### config.mk
export PLATFORM = asap7
export DESIGN_NAME = mem_arbiter
export DESIGN_NICKNAME = d
export VERILOG_FILES = /design/src/rtl/mem_arb_pkg.sv /design/src/rtl/arb_pick.sv /design/src/rtl/mem_arbiter.sv
export SDC_FILE = /design/constraint.sdc
export NUM_CORES = 1
export LEC_CHECK = 0
export BUFFER_PORTS_ARGS = -buffer_cell BUFx3_ASAP7_75t_R
export CAP_MARGIN = 20
export CORE_ASPECT_RATIO = 0.5
export CORE_MARGIN = 3
export CORE_UTILIZATION = 44
export CORNER = TC
export CTS_CLUSTER_SIZE = 14
export DETAILED_ROUTE_END_ITERATION = 6
export PLACE_DENSITY = 0.78
export SETUP_SLACK_MARGIN = 2.0
export SLEW_MARGIN = 10
export SYNTH_ARGS = -nofsm -noshare
export SYNTH_HDL_FRONTEND = slang
export SYNTH_SLANG_ARGS = --single-unit
### constraint.sdc
# times in ps, capacitances in fF
create_clock -name clk_100M -period 202 [get_ports clk_100M]
set_input_delay 20.2 -clock clk_100M [delete_from_list [all_inputs] [get_ports clk_100M]]
set_output_delay 20.2 -clock clk_100M [all_outputs]
set_load 1 [all_outputs]
### src/rtl/mem_arb_pkg.sv
// rtl/mem_arb_pkg.sv - shared types for the two-port memory arbiter
// Contents:
//   state_t  : arbiter FSM states (IDLE, ACCESS, RESP)
//   req_id_t : requester identity (REQ_CPU=0, REQ_DBG=1)
// Build option: MEM_ARB_ROUND_ROBIN_EN (consumed by arb_pick and mem_arbiter)
package mem_arb_pkg;

    typedef enum logic [1:0] {
        IDLE   = 2'd0,
        ACCESS = 2'd1,
        RESP   = 2'd2
    } state_t;

    typedef enum logic {
        REQ_CPU = 1'b0,
        REQ_DBG = 1'b1
    } req_id_t;

endpackage

### src/rtl/arb_pick.sv
// rtl/arb_pick.sv - combinational winner selection between CPU and DBG
// Ports:
//   cpu_req, dbg_req : raw request lines
//   ptr              : last-served requester (round-robin history)
//   winner           : requester to grant when any request is high
// Build option: MEM_ARB_ROUND_ROBIN_EN selects round-robin, otherwise CPU
//   has fixed priority.
module arb_pick
    import mem_arb_pkg::*;
(
    input  logic    cpu_req,
    input  logic    dbg_req,
    input  req_id_t ptr,
    output req_id_t winner
);

`ifdef MEM_ARB_ROUND_ROBIN_EN
    // On contention the port that was not served last wins.
    always_comb begin
        winner = REQ_CPU;
        if (cpu_req && dbg_req) begin
            winner = (ptr == REQ_CPU) ? REQ_DBG : REQ_CPU;
        end else if (dbg_req) begin
            winner = REQ_DBG;
        end else begin
            winner = REQ_CPU;
        end
    end
`else
    // Fixed priority. With no request the result is ignored by the caller;
    // returning ptr there keeps the port meaningful in both builds.
    always_comb begin
        winner = ptr;
        if (cpu_req) begin
            winner = REQ_CPU;
        end else if (dbg_req) begin
            winner = REQ_DBG;
        end
    end
`endif

endmodule

### src/rtl/mem_arbiter.sv
// rtl/mem_arbiter.sv - CPU/debug arbiter in front of a single-port RAM
// Ports:
//   clk_100M, rst (sync, active-high), clk_en (advance strobe)
//   cpu_req/cpu_we/cpu_addr/cpu_wdata -> cpu_ack/cpu_rdata : CPU port
//   dbg_req/dbg_we/dbg_addr/dbg_wdata -> dbg_ack/dbg_rdata : debug/loader port
//   wr_en/mem_addr/w_data -> RAM, r_data <- RAM (one tick read latency)
//   busy (not IDLE), owner (0=CPU, 1=DBG)
// Build option: MEM_ARB_ROUND_ROBIN_EN enables round-robin on contention;
//   without it the CPU has fixed priority and no pointer flop exists.
module mem_arbiter
    import mem_arb_pkg::*;
#(
    parameter int AW = 32,
    parameter int DW = 32
)
(
    input  logic          clk_100M,
    input  logic          rst,
    input  logic          clk_en,

    input  logic          cpu_req,
    input  logic          cpu_we,
    input  logic [AW-1:0] cpu_addr,
    input  logic [DW-1:0] cpu_wdata,
    output logic          cpu_ack,
    output logic [DW-1:0] cpu_rdata,

    input  logic          dbg_req,
    input  logic          dbg_we,
    input  logic [AW-1:0] dbg_addr,
    input  logic [DW-1:0] dbg_wdata,
    output logic          dbg_ack,
    output logic [DW-1:0] dbg_rdata,

    output logic          wr_en,
    output logic [AW-1:0] mem_addr,
    output logic [DW-1:0] w_data,
    input  logic [DW-1:0] r_data,

    output logic          busy,
    output logic          owner
);

    state_t  state;
    req_id_t owner_q;
    req_id_t winner;
    req_id_t rr_ptr;
    logic    lat_we;
    logic    any_req;
    logic    grant;

    assign any_req = cpu_req | dbg_req;
    assign grant   = clk_en && (state == IDLE) && any_req;

    arb_pick u_arb_pick (
        .cpu_req (cpu_req),
        .dbg_req (dbg_req),
        .ptr     (rr_ptr),
        .winner  (winner)
    );

`ifdef MEM_ARB_ROUND_ROBIN_EN
    // Pointer remembers the last grant; resetting it to DBG lets the CPU
    // win the first contention after reset.
    always_ff @(posedge clk_100M) begin
        if (rst) begin
            rr_ptr <= REQ_DBG;
        end else if (grant) begin
            rr_ptr <= winner;
        end
    end
`else
    assign rr_ptr = REQ_CPU;
`endif

    always_ff @(posedge clk_100M) begin
        if (rst) begin
            state     <= IDLE;
            owner_q   <= REQ_CPU;
            lat_we    <= 1'b0;
            mem_addr  <= '0;
            w_data    <= '0;
            cpu_rdata <= '0;
            dbg_rdata <= '0;
            cpu_ack   <= 1'b0;
            dbg_ack   <= 1'b0;
        end else begin
            // Acks are single clk_100M pulses, cleared even when clk_en is low.
            cpu_ack <= 1'b0;
            dbg_ack <= 1'b0;
            if (clk_en) begin
                case (state)
                    IDLE: begin
                        if (any_req) begin
                            owner_q <= winner;
                            if (winner == REQ_DBG) begin
                                lat_we   <= dbg_we;
                                mem_addr <= dbg_addr;
                                w_data   <= dbg_wdata;
                            end else begin
                                lat_we   <= cpu_we;
                                mem_addr <= cpu_addr;
                                w_data   <= cpu_wdata;
                            end
                            state <= ACCESS;
                        end
                    end
                    ACCESS: begin
                        state <= RESP;
                    end
                    RESP: begin
                        // r_data now reflects the address presented in ACCESS.
                        if (owner_q == REQ_DBG) begin
                            dbg_ack <= 1'b1;
                            if (!lat_we) begin
                                dbg_rdata <= r_data;
                            end
                        end else begin
                            cpu_ack <= 1'b1;
                            if (!lat_we) begin
                                cpu_rdata <= r_data;
                            end
                        end
                        state <= IDLE;
                    end
                    default: begin
                        state <= IDLE;
                    end
                endcase
            end
        end
    end

    assign wr_en = (state == ACCESS) && lat_we;
    assign busy  = (state != IDLE);
    assign owner = owner_q;

endmodule

==> results of run 1 <==
[worst max path at each step]
stage,end,start,depth (start not counted),slack (ps)
after floorplan,dbg_rdata[10],state[0],6,-25
after global placement,dbg_rdata[12],state[0],5,-29
after detailed placement,dbg_rdata[16],state[0],5,-35
after CTS,busy,state[0],3,-37
after global routing,dbg_rdata[5],state[0],5,-50
final,cpu_rdata[3],state[0],5,-50
[Yosys cell counts]
library cell  count
AO221x2           1
OR4x1             2
AO32x2           50
OA211x2          64
INVx2             1
BUFx3            13
AND3x1           67
BUFx2            36
OR2x2             1
OA21x2            2
NOR2x1            2
INVx1           137
AO32x1           15
AND3x4            2
BUFx12f          12
NAND2x2           2
BUFx6f            3
DFFHQNx1        134
AO21x1           65
OR4x2             1
AND5x1            1
NAND2x1          67
[timing repair]
action	4_1_cts	5_1_grt
pin swaps	12	9
endpoints found under the hold margin	134	71
hold buffers	212	91
setup endpoints to repair	134	192
resized for setup	15	27
cloned	1	10
setup buffers	3	50
[sequential cells by signal (all words and copies together), names as in the netlist]
signal,count
dbg_rdata,32
state,2
dbg_ack,1
cpu_ack,1
cpu_rdata,32
mem_addr,32
lat_we,1
owner,1
w_data,32
[per-layer routing]
| metal | GRT usage | up-vias |
|---|---|---|
| M1 | - | 3605 |
| M2 | 0.127 | 4903 |
| M3 | 0.180 | 746 |
| M4 | 0.0500 | 264 |
| M5 | 0.0752 | 0 |
| M6 | 0 | 0 |
| M7 | 0 | - |
[cells by family after synthesis]
| family | after synthesis |
|---|---|
| buffers and inverters | 202 |
| AOI/OAI and AO/OA | 197 |
| and+or+nand+nor | 145 |
| DFF | 134 |
[through the flow]
stage | cells | hold slack [ps] | setup TNS, ps | cell area, um2 | worst slack [ps]
finish | 1408 | 3.46 | -5084 | 146 | -50.2
global route | 1408 | 0.0832 | -5514 | 146 | -50.3
CTS | 1257 | -23.6 | -4002 | 133 | -36.6
detailed placement | 1010 | 34.6 | -3235 | 111 | -34.5
global placement | 1010 | 34.9 | -2825 | 111 | -29.4
floorplan | 678 | 13.8 | -2490 | 87.7 | -25.2
[critical path: cells and delay by family (launching register included)]
kind / cells / cell delay [ps]
AND/OR/NAND/NOR: 3 / 91
flip-flops: 1 / 72
buffers and inverters: 1 / 34
AO/OA/AOI/OAI: 1 / 29
[power breakdown]
group	internal, mW	switching (mW)	leakage (nW)	total [mW]
Combinational	0.277	0.169	127	0.447
Sequential	0.837	0.0125	29.7	0.849
Clock	0.420	0.358	7.04	0.778
[final cells by class]
class	count	area share
Multi-Input combinational cell	342	0.243
Timing Repair Buffer	691	0.399
Tap cell	72	0.0143
Clock buffer	19	0.0258
Clock inverter	12	0.00926
Sequential cell	134	0.267
Inverter	138	0.0417
==> qor.txt, run 1 <==
Distinct cells, synth: 22
Failing checks: negative setup slack
HP Start: dbg_wdata[4]
Register bit total from synthesis: 134
Share of the synthesized area in the top cell type: 0.447
Top area cells in the synthesized netlist: DFFHQNx1 45%, OA211x2 8.5%, AO32x2 7.5%
Fin crit period: 252 ps
First-pass GRT wire length: 4560 um
Worst path required time: 271 ps
Reg-to-reg startpoint: state[0]
Slowest cell on the critical path: DFFHQNx2
Number of buffers added on ports: 299
Largest family of logic cells by synthesized area: compound AO/OA/AOI/OAI gates
Length of routed wiring on M2: 909 um
Maximum clock rate: 3.97 GHz
Max incr delay on CP: 72 ps
Yosys warnings: 1
Largest net degree at the start of global routing: 75
Total grt overflow: 0
Rel. slew slack: 0.667
Simple-Gate Fraction of Synth Area: 0.150
Gr usage total: 0.0877
Max-cap violations: 0
Hold Crit Class: in2reg
Max Slew Vio Count: 0
Sequential cell area: 39.1 um2
Area fraction in compound gates after synthesis: 0.250
Initial Util: 0.453
Worst EP arrival: 321 ps
Final wirelength: 3580 um
Register area share after synthesis: 0.447
Largest area contributor in the netlist: DFFHQNx1
Clk sinks: 134
Core Util, Final: 0.758
Area of the multi-input gates: 35.5 um2
Hold Vio Cnt, Final: 0
Setup CP Type: reg2reg
Clock skew: 5.67 ps
Vias after detailed routing: 9,518
M3 wire len: 1800 um
Antenna-violating nets left: 0
Leakage: 163 nW
Layout cell share with drive strength beyond 1: 0.645
Hold Path Depth: 5
Final Cycle Share: 1.25
Synth Cell Area: 87.4 um2
Synthesized area per cell: 0.129 um2
CTS tree: built
Peak VDD IR: 7720 uV
Die ar.: 414 um2
Commonest non-fill, non-tap cell in the layout: BUFx3
CP Max Fanout: 26
Clock Tree Buf Depth: 2
Drt pass-1 iters: 4
Adder-Cell Fraction of Synth Area: 0
Type of origin of the critical path: flip-flop
Vias in the first global route: 8,372
Syn-to-layout area delta: 67.5%
M4 WL post-DR: 410 um
Status: complete, but fails checks
Fin nets: 1,491
Most frequent cells in the layout: 358 x BUFx3, 304 x BUFx2, 133 x INVx1, 133 x DFFHQNx1, 67 x AND3x1
Crit-path cells: NAND2x2, OR4x2, BUFx10, NAND2x1, OA211x2
Drt initial violations: 173
Final setup vio count: 134
Endpoint type of the worst setup path: flip-flop
# rows: 36
H-Tree Depth: 4
Xor and xnor area share after synthesis: 0
GP Congestion: 0.549
Top Metal Used: M5
Syn Nets: 845
Clock root cell: BUFx4
Die Wd: 25.9 um
Slew of the pin with the lowest slew margin: 106 ps
Final setup margin: -50.2 ps
CTS buffer count: 17
Wire per inst: 2.54 um
Worst-skew pair later-pin latency: 84 ps
Mapped Cells: 678
IO Pins: 300
Worst reg-to-reg setup slack: -50 ps
Dpl hpwl: 2260 um
Drt drc: 0
Tot Pwr: 2.07 mW
N_diodes: 0
RSZ-0062 raised after global routing: true
Fill count: 783
Die height: 16.0 um
Core Footprint: 193 um2
Worst-path clk slew: 17 ps
Min-Delay Endpoint: w_data[4]
Power per cell area: 14,200 nW/um2
Worst reg2reg path depth: 5
Post-DR vias/cell: 6.76
R2R Path End: cpu_rdata[3]
Power figures use the tool's default switching activity.
==> run 2: changes to the inputs <==
- TNS_END_PERCENT: not set -> 30
==> run 2 against run 1 <==
Compared with the run above: the flow still finishes with violations (negative setup slack); clock-buffer cell count increased by 1; critical path depth increased by 1; flip-flop and latch count did not move; cell count fell by 3.3%; clock power grew 11%; via count down 2.9%; setup slack improved by 1.6 ps; routed wire length is 3.3% lower; register-to-register slack improved by 2 ps; power increased by 3.7%; maximum frequency up 0.65%; combinational power is 2% lower.
==> qor.txt, run 2 (same netlist as run 1, synthesis figures left out) <==
Final wirelength: 3460 um
Worst-skew pair later-pin latency: 84 ps
Dpl hpwl: 2290 um
Vias in the first global route: 8,381
Drt initial violations: 274
N_diodes: 0
Initial Util: 0.453
H-Tree Depth: 4
Total grt overflow: 0
Type of origin of the critical path: flip-flop
Wire per inst: 2.54 um
Max-cap violations: 0
Core Footprint: 193 um2
Syn-to-layout area delta: 63.0%
Crit path max-delay family: simple AND/OR/NAND/NOR gates
Placed Instances: 1,017
Vias after detailed routing: 9,244
Final Cycle Share: 1.24
Setup tns final: -5124 ps
Most frequent cells in the layout: 315 x BUFx3, 306 x BUFx2, 134 x INVx1
Crit-path cells: BUFx3, NAND2x2, OR4x2, BUFx6f, NAND2x1, OA211x2
Endpoint type of the worst setup path: flip-flop
Die ar.: 414 um2
Setup CP Type: reg2reg
Gr usage total: 0.0886
Clk sinks: 134
Post-Layout Cell Count: 1,361
Tot Pwr: 2.15 mW
Worst-path clk slew: 19 ps
Worst path required time: 272 ps
Leakage: 152 nW
GP Congestion: 0.541
Worst EP arrival: 321 ps
Failing checks: negative setup slack
Placed Instance Area: 112 um2
Status: complete, but fails checks
Die height: 16.0 um
Post-Place Setup Slack: -32.5 ps
Clock root cell: BUFx4
CTS buffer count: 17
Worst hold slack: 3.15 ps
Fin nets: 1,443
Number of buffers added on ports: 299
Fin crit period: 251 ps
RSZ-0062 raised after global routing: true
Max incr delay on CP: 60 ps
First-pass GRT wire length: 4600 um
Peak VDD IR: 6460 uV
Antenna-violating nets left: 0
Slew of the pin with the lowest slew margin: 87.1 ps
Clock Tree Buf Depth: 2
Hold Crit Class: in2reg
Worst path bufs/invs: 2
Final setup vio count: 133
CTS tree: built
Rel. slew slack: 0.728
Largest net degree at the start of global routing: 69
Design area: 142 um2
Drt pass-1 iters: 4
Power per cell area: 15,100 nW/um2
Layout cell share with drive strength beyond 1: 0.625
Die Wd: 25.9 um
CP Max Fanout: 18
# rows: 36
Post-DR vias/cell: 6.79
IO Pins: 300
Core Util, Final: 0.738
Hold Vio Cnt, Final: 0
Slowest cell on the critical path: OR4x2
Max Slew Vio Count: 0
Maximum clock rate: 3.99 GHz
Commonest non-fill, non-tap cell in the layout: BUFx3
Final setup margin: -48.6 ps
Clock skew: 5.15 ps
Drt drc: 0
run 2: changes by cell type in the layout (fill, tap and decap cells not counted), moves of 3 or more:
cell / change
BUFx3: -43
INVx5: -4
BUFx10: -4
NAND2x2: -10
NAND2x1: +10
BUFx4: -3
run 2: timing repair:
item                                   in CTS  in global routing
endpoints found under the hold margin     134                 52
hold buffers                              213                 91
setup endpoints to repair                 133                197
resized for setup                          18                  9
setup buffers                               3                  0
cloned                                      4                  1
pin swaps                                  21                 32
run 2: power breakdown:
| part | switching, mW | internal (mW) | leakage [nW] |
|---|---|---|---|
| combinational | 0.168 | 0.271 | 114 |
| sequential | 0.0119 | 0.836 | 29.7 |
| clock | 0.378 | 0.487 | 8.11 |
| total | 0.557 | 1.59 | 152 |
run 2: final timing paths:
path | slack [ps] | endpoint | start | depth (start not counted)
max | -49 | cpu_rdata[10] | state[0] | 6
min | 3 | mem_addr[22] | dbg_addr[22] | 5
max reg2reg | -49 | cpu_rdata[10] | state[0] | 6
min reg2reg | 68 | w_data[5] | w_data[5] | 2
run 2: layout make-up:
| cell class | count | area, um2 |
|---|---|---|
| fillers | 787 | 50.7 |
| multi-input cells | 342 | 35.0 |
| inverters | 138 | 6.09 |
| flip-flops and latches | 134 | 39.1 |
| well taps | 72 | 2.10 |
| clock buffers | 20 | 4.32 |
| clock inverters | 12 | 2.10 |
| repair buffers | 643 | 53.8 |
run 2: layer usage:
metal	global-route usage	wire length [um]
M4	0.0462	389
M2	0.135	894
M3	0.179	1730
M6	0	0
M5	0.0768	444
M7	0	0
run 2: tightest hold or removal path, delay by kind of cell:
family	cells	cell delay (ps)
compound gates	2	39
simple gates	1	13
buf+inv	2	31
==> run 3: changes to the inputs <==
- RECOVER_POWER: not set -> 100
==> run 3 against run 2 <==
Compared with the run above: the run still ends with negative setup slack unresolved; global-route usage stayed put; sequential share of layout area hardly changed; hold slack better by 0.28 ps; register-to-register slack hardly changed; sequential power hardly changed; cell count stayed put; routed wire length hardly changed; flip-flop and latch count stayed put; first-iteration DRC count is 1.1% lower; highest routed layer unchanged.
==> qor.txt, run 3 (same netlist as run 1, synthesis figures left out) <==
Status: complete, but fails checks
Failing checks: negative setup slack
CTS tree: built
CP Max Fanout: 18
N_diodes: 0
Max-cap violations: 0
Syn-to-layout area delta: 62.9%
M3 Usage GRT: 0.179
Gr usage total: 0.0886
Hold Crit Class: in2reg
Commonest non-fill, non-tap cell in the layout: BUFx3
Hold Path Depth: 5
Layout cell share with drive strength beyond 1: 0.625
Core Util, Final: 0.737
Setup CP Type: reg2reg
Die Wd: 25.9 um
GR peak layer: M3
Dpl hpwl: 2290 um
Initial Util: 0.453
Final setup vio count: 133
Max Slew Vio Count: 0
Vias in the first global route: 8,381
Worst path required time: 272 ps
Post-Place Setup Slack: -32.5 ps
Hold Vio Cnt, Final: 0
Type of origin of the critical path: flip-flop
Drt pass-1 iters: 4
Final Cycle Share: 1.24
M3 wire len: 1730 um
Post-DR vias/cell: 6.78
Leakage: 152 nW
First-pass GRT wire length: 4600 um
Clock skew: 5.15 ps
Rel. slew slack: 0.727
CTS buffer count: 17
Most frequent cells in the layout: 313 x BUFx3, 308 x BUFx2, 134 x INVx1
Antenna-violating nets left: 0
Fin nets: 1,443
Largest net degree at the start of global routing: 69
Clk sinks: 134
Peak VDD IR: 6460 uV
Drt drc: 0
Drt initial violations: 271
Wire per inst: 2.54 um
Length of routed wiring on M2: 898 um
Fin crit period: 251 ps
Number of buffers added on ports: 299
Endpoint type of the worst setup path: flip-flop
Final wirelength: 3460 um
M4 WL post-DR: 388 um
Clock Tree Buf Depth: 2
M4 usage: 0.0462
Vias after detailed routing: 9,226
Core Footprint: 193 um2
Power per cell area: 15,100 nW/um2
Total grt overflow: 0
Worst-skew pair later-pin latency: 84 ps
Worst-path clk slew: 18 ps
# rows: 36
Worst EP arrival: 321 ps
GP Congestion: 0.541
Die ar.: 414 um2
Clock root cell: BUFx4
Slew of the pin with the lowest slew margin: 87.5 ps
Maximum clock rate: 3.99 GHz
Setup tns final: -5125 ps
RSZ-0062 raised after global routing: true
Die height: 16.0 um
Worst reg2reg path depth: 6
Final setup margin: -48.6 ps
H-Tree Depth: 4
GR Util M2: 0.135
IO Pins: 300
-- run 3: cell types whose count changed in the layout (fill, tap and decap cells not counted) --
| cell | before | now |
|---|---|---|
| BUFx2 | 306 | 308 |
| BUFx3 | 315 | 313 |
-- run 3: metrics by stage --
step	cells	power, mW	hold slack, ps	cell area [um2]
floorplan	678	1.04	13.8	87.4
finish	1361	2.15	3.43	142
global route	1361	2.19	-0.0323	142
detailed placement	1017	1.18	35.0	112
global placement	1017	1.18	34.9	112
CTS	1269	2.11	-24.6	135
-- run 3: worst max-delay path, stage by stage (launching register included) --
cell	delay, ps
DFFHQNx2	59
BUFx3	23
NAND2x2	10
OR4x2	60
BUFx6f	32
NAND2x1	16
OA211x2	27
-- run 3: path summary, 6_finish.rpt --
kind              slack [ps]         start             to
setup / recovery         -49      state[0]  cpu_rdata[10]
hold / removal             3  dbg_addr[22]   mem_addr[22]
setup reg to reg         -49      state[0]  cpu_rdata[10]
hold reg to reg           68     w_data[5]      w_data[5]
-- run 3: layer usage --
layer  up-vias  part of all wire
M1        3510                 -
M2        4740              0.26
M3         734              0.50
M4         242              0.11
M5           0              0.13
M6           0                 0
M7           -                 0
-- run 3: repair_timing --
action,CTS,global route
hold buffers,213,91
pin swaps,21,32
endpoints found under the hold margin,134,52
endpoints found under the setup margin,133,197
resized for setup,18,9
setup buffers,3,0
gates cloned,4,1
-- run 3: power by group --
group	internal, mW	leakage (nW)	switching, mW
logic	0.271	114	0.168
registers	0.836	29.7	0.0119
clock network	0.487	8.11	0.377
-- run 3: cell type report --
class	count	area, um2
clock buffers	20	4.32
clock inverters	12	2.10
fillers	789	50.7
inverters	138	6.09
multi-input cells	342	35.0
flip-flops and latches	134	39.1
well taps	72	2.10
repair buffers	643	53.8
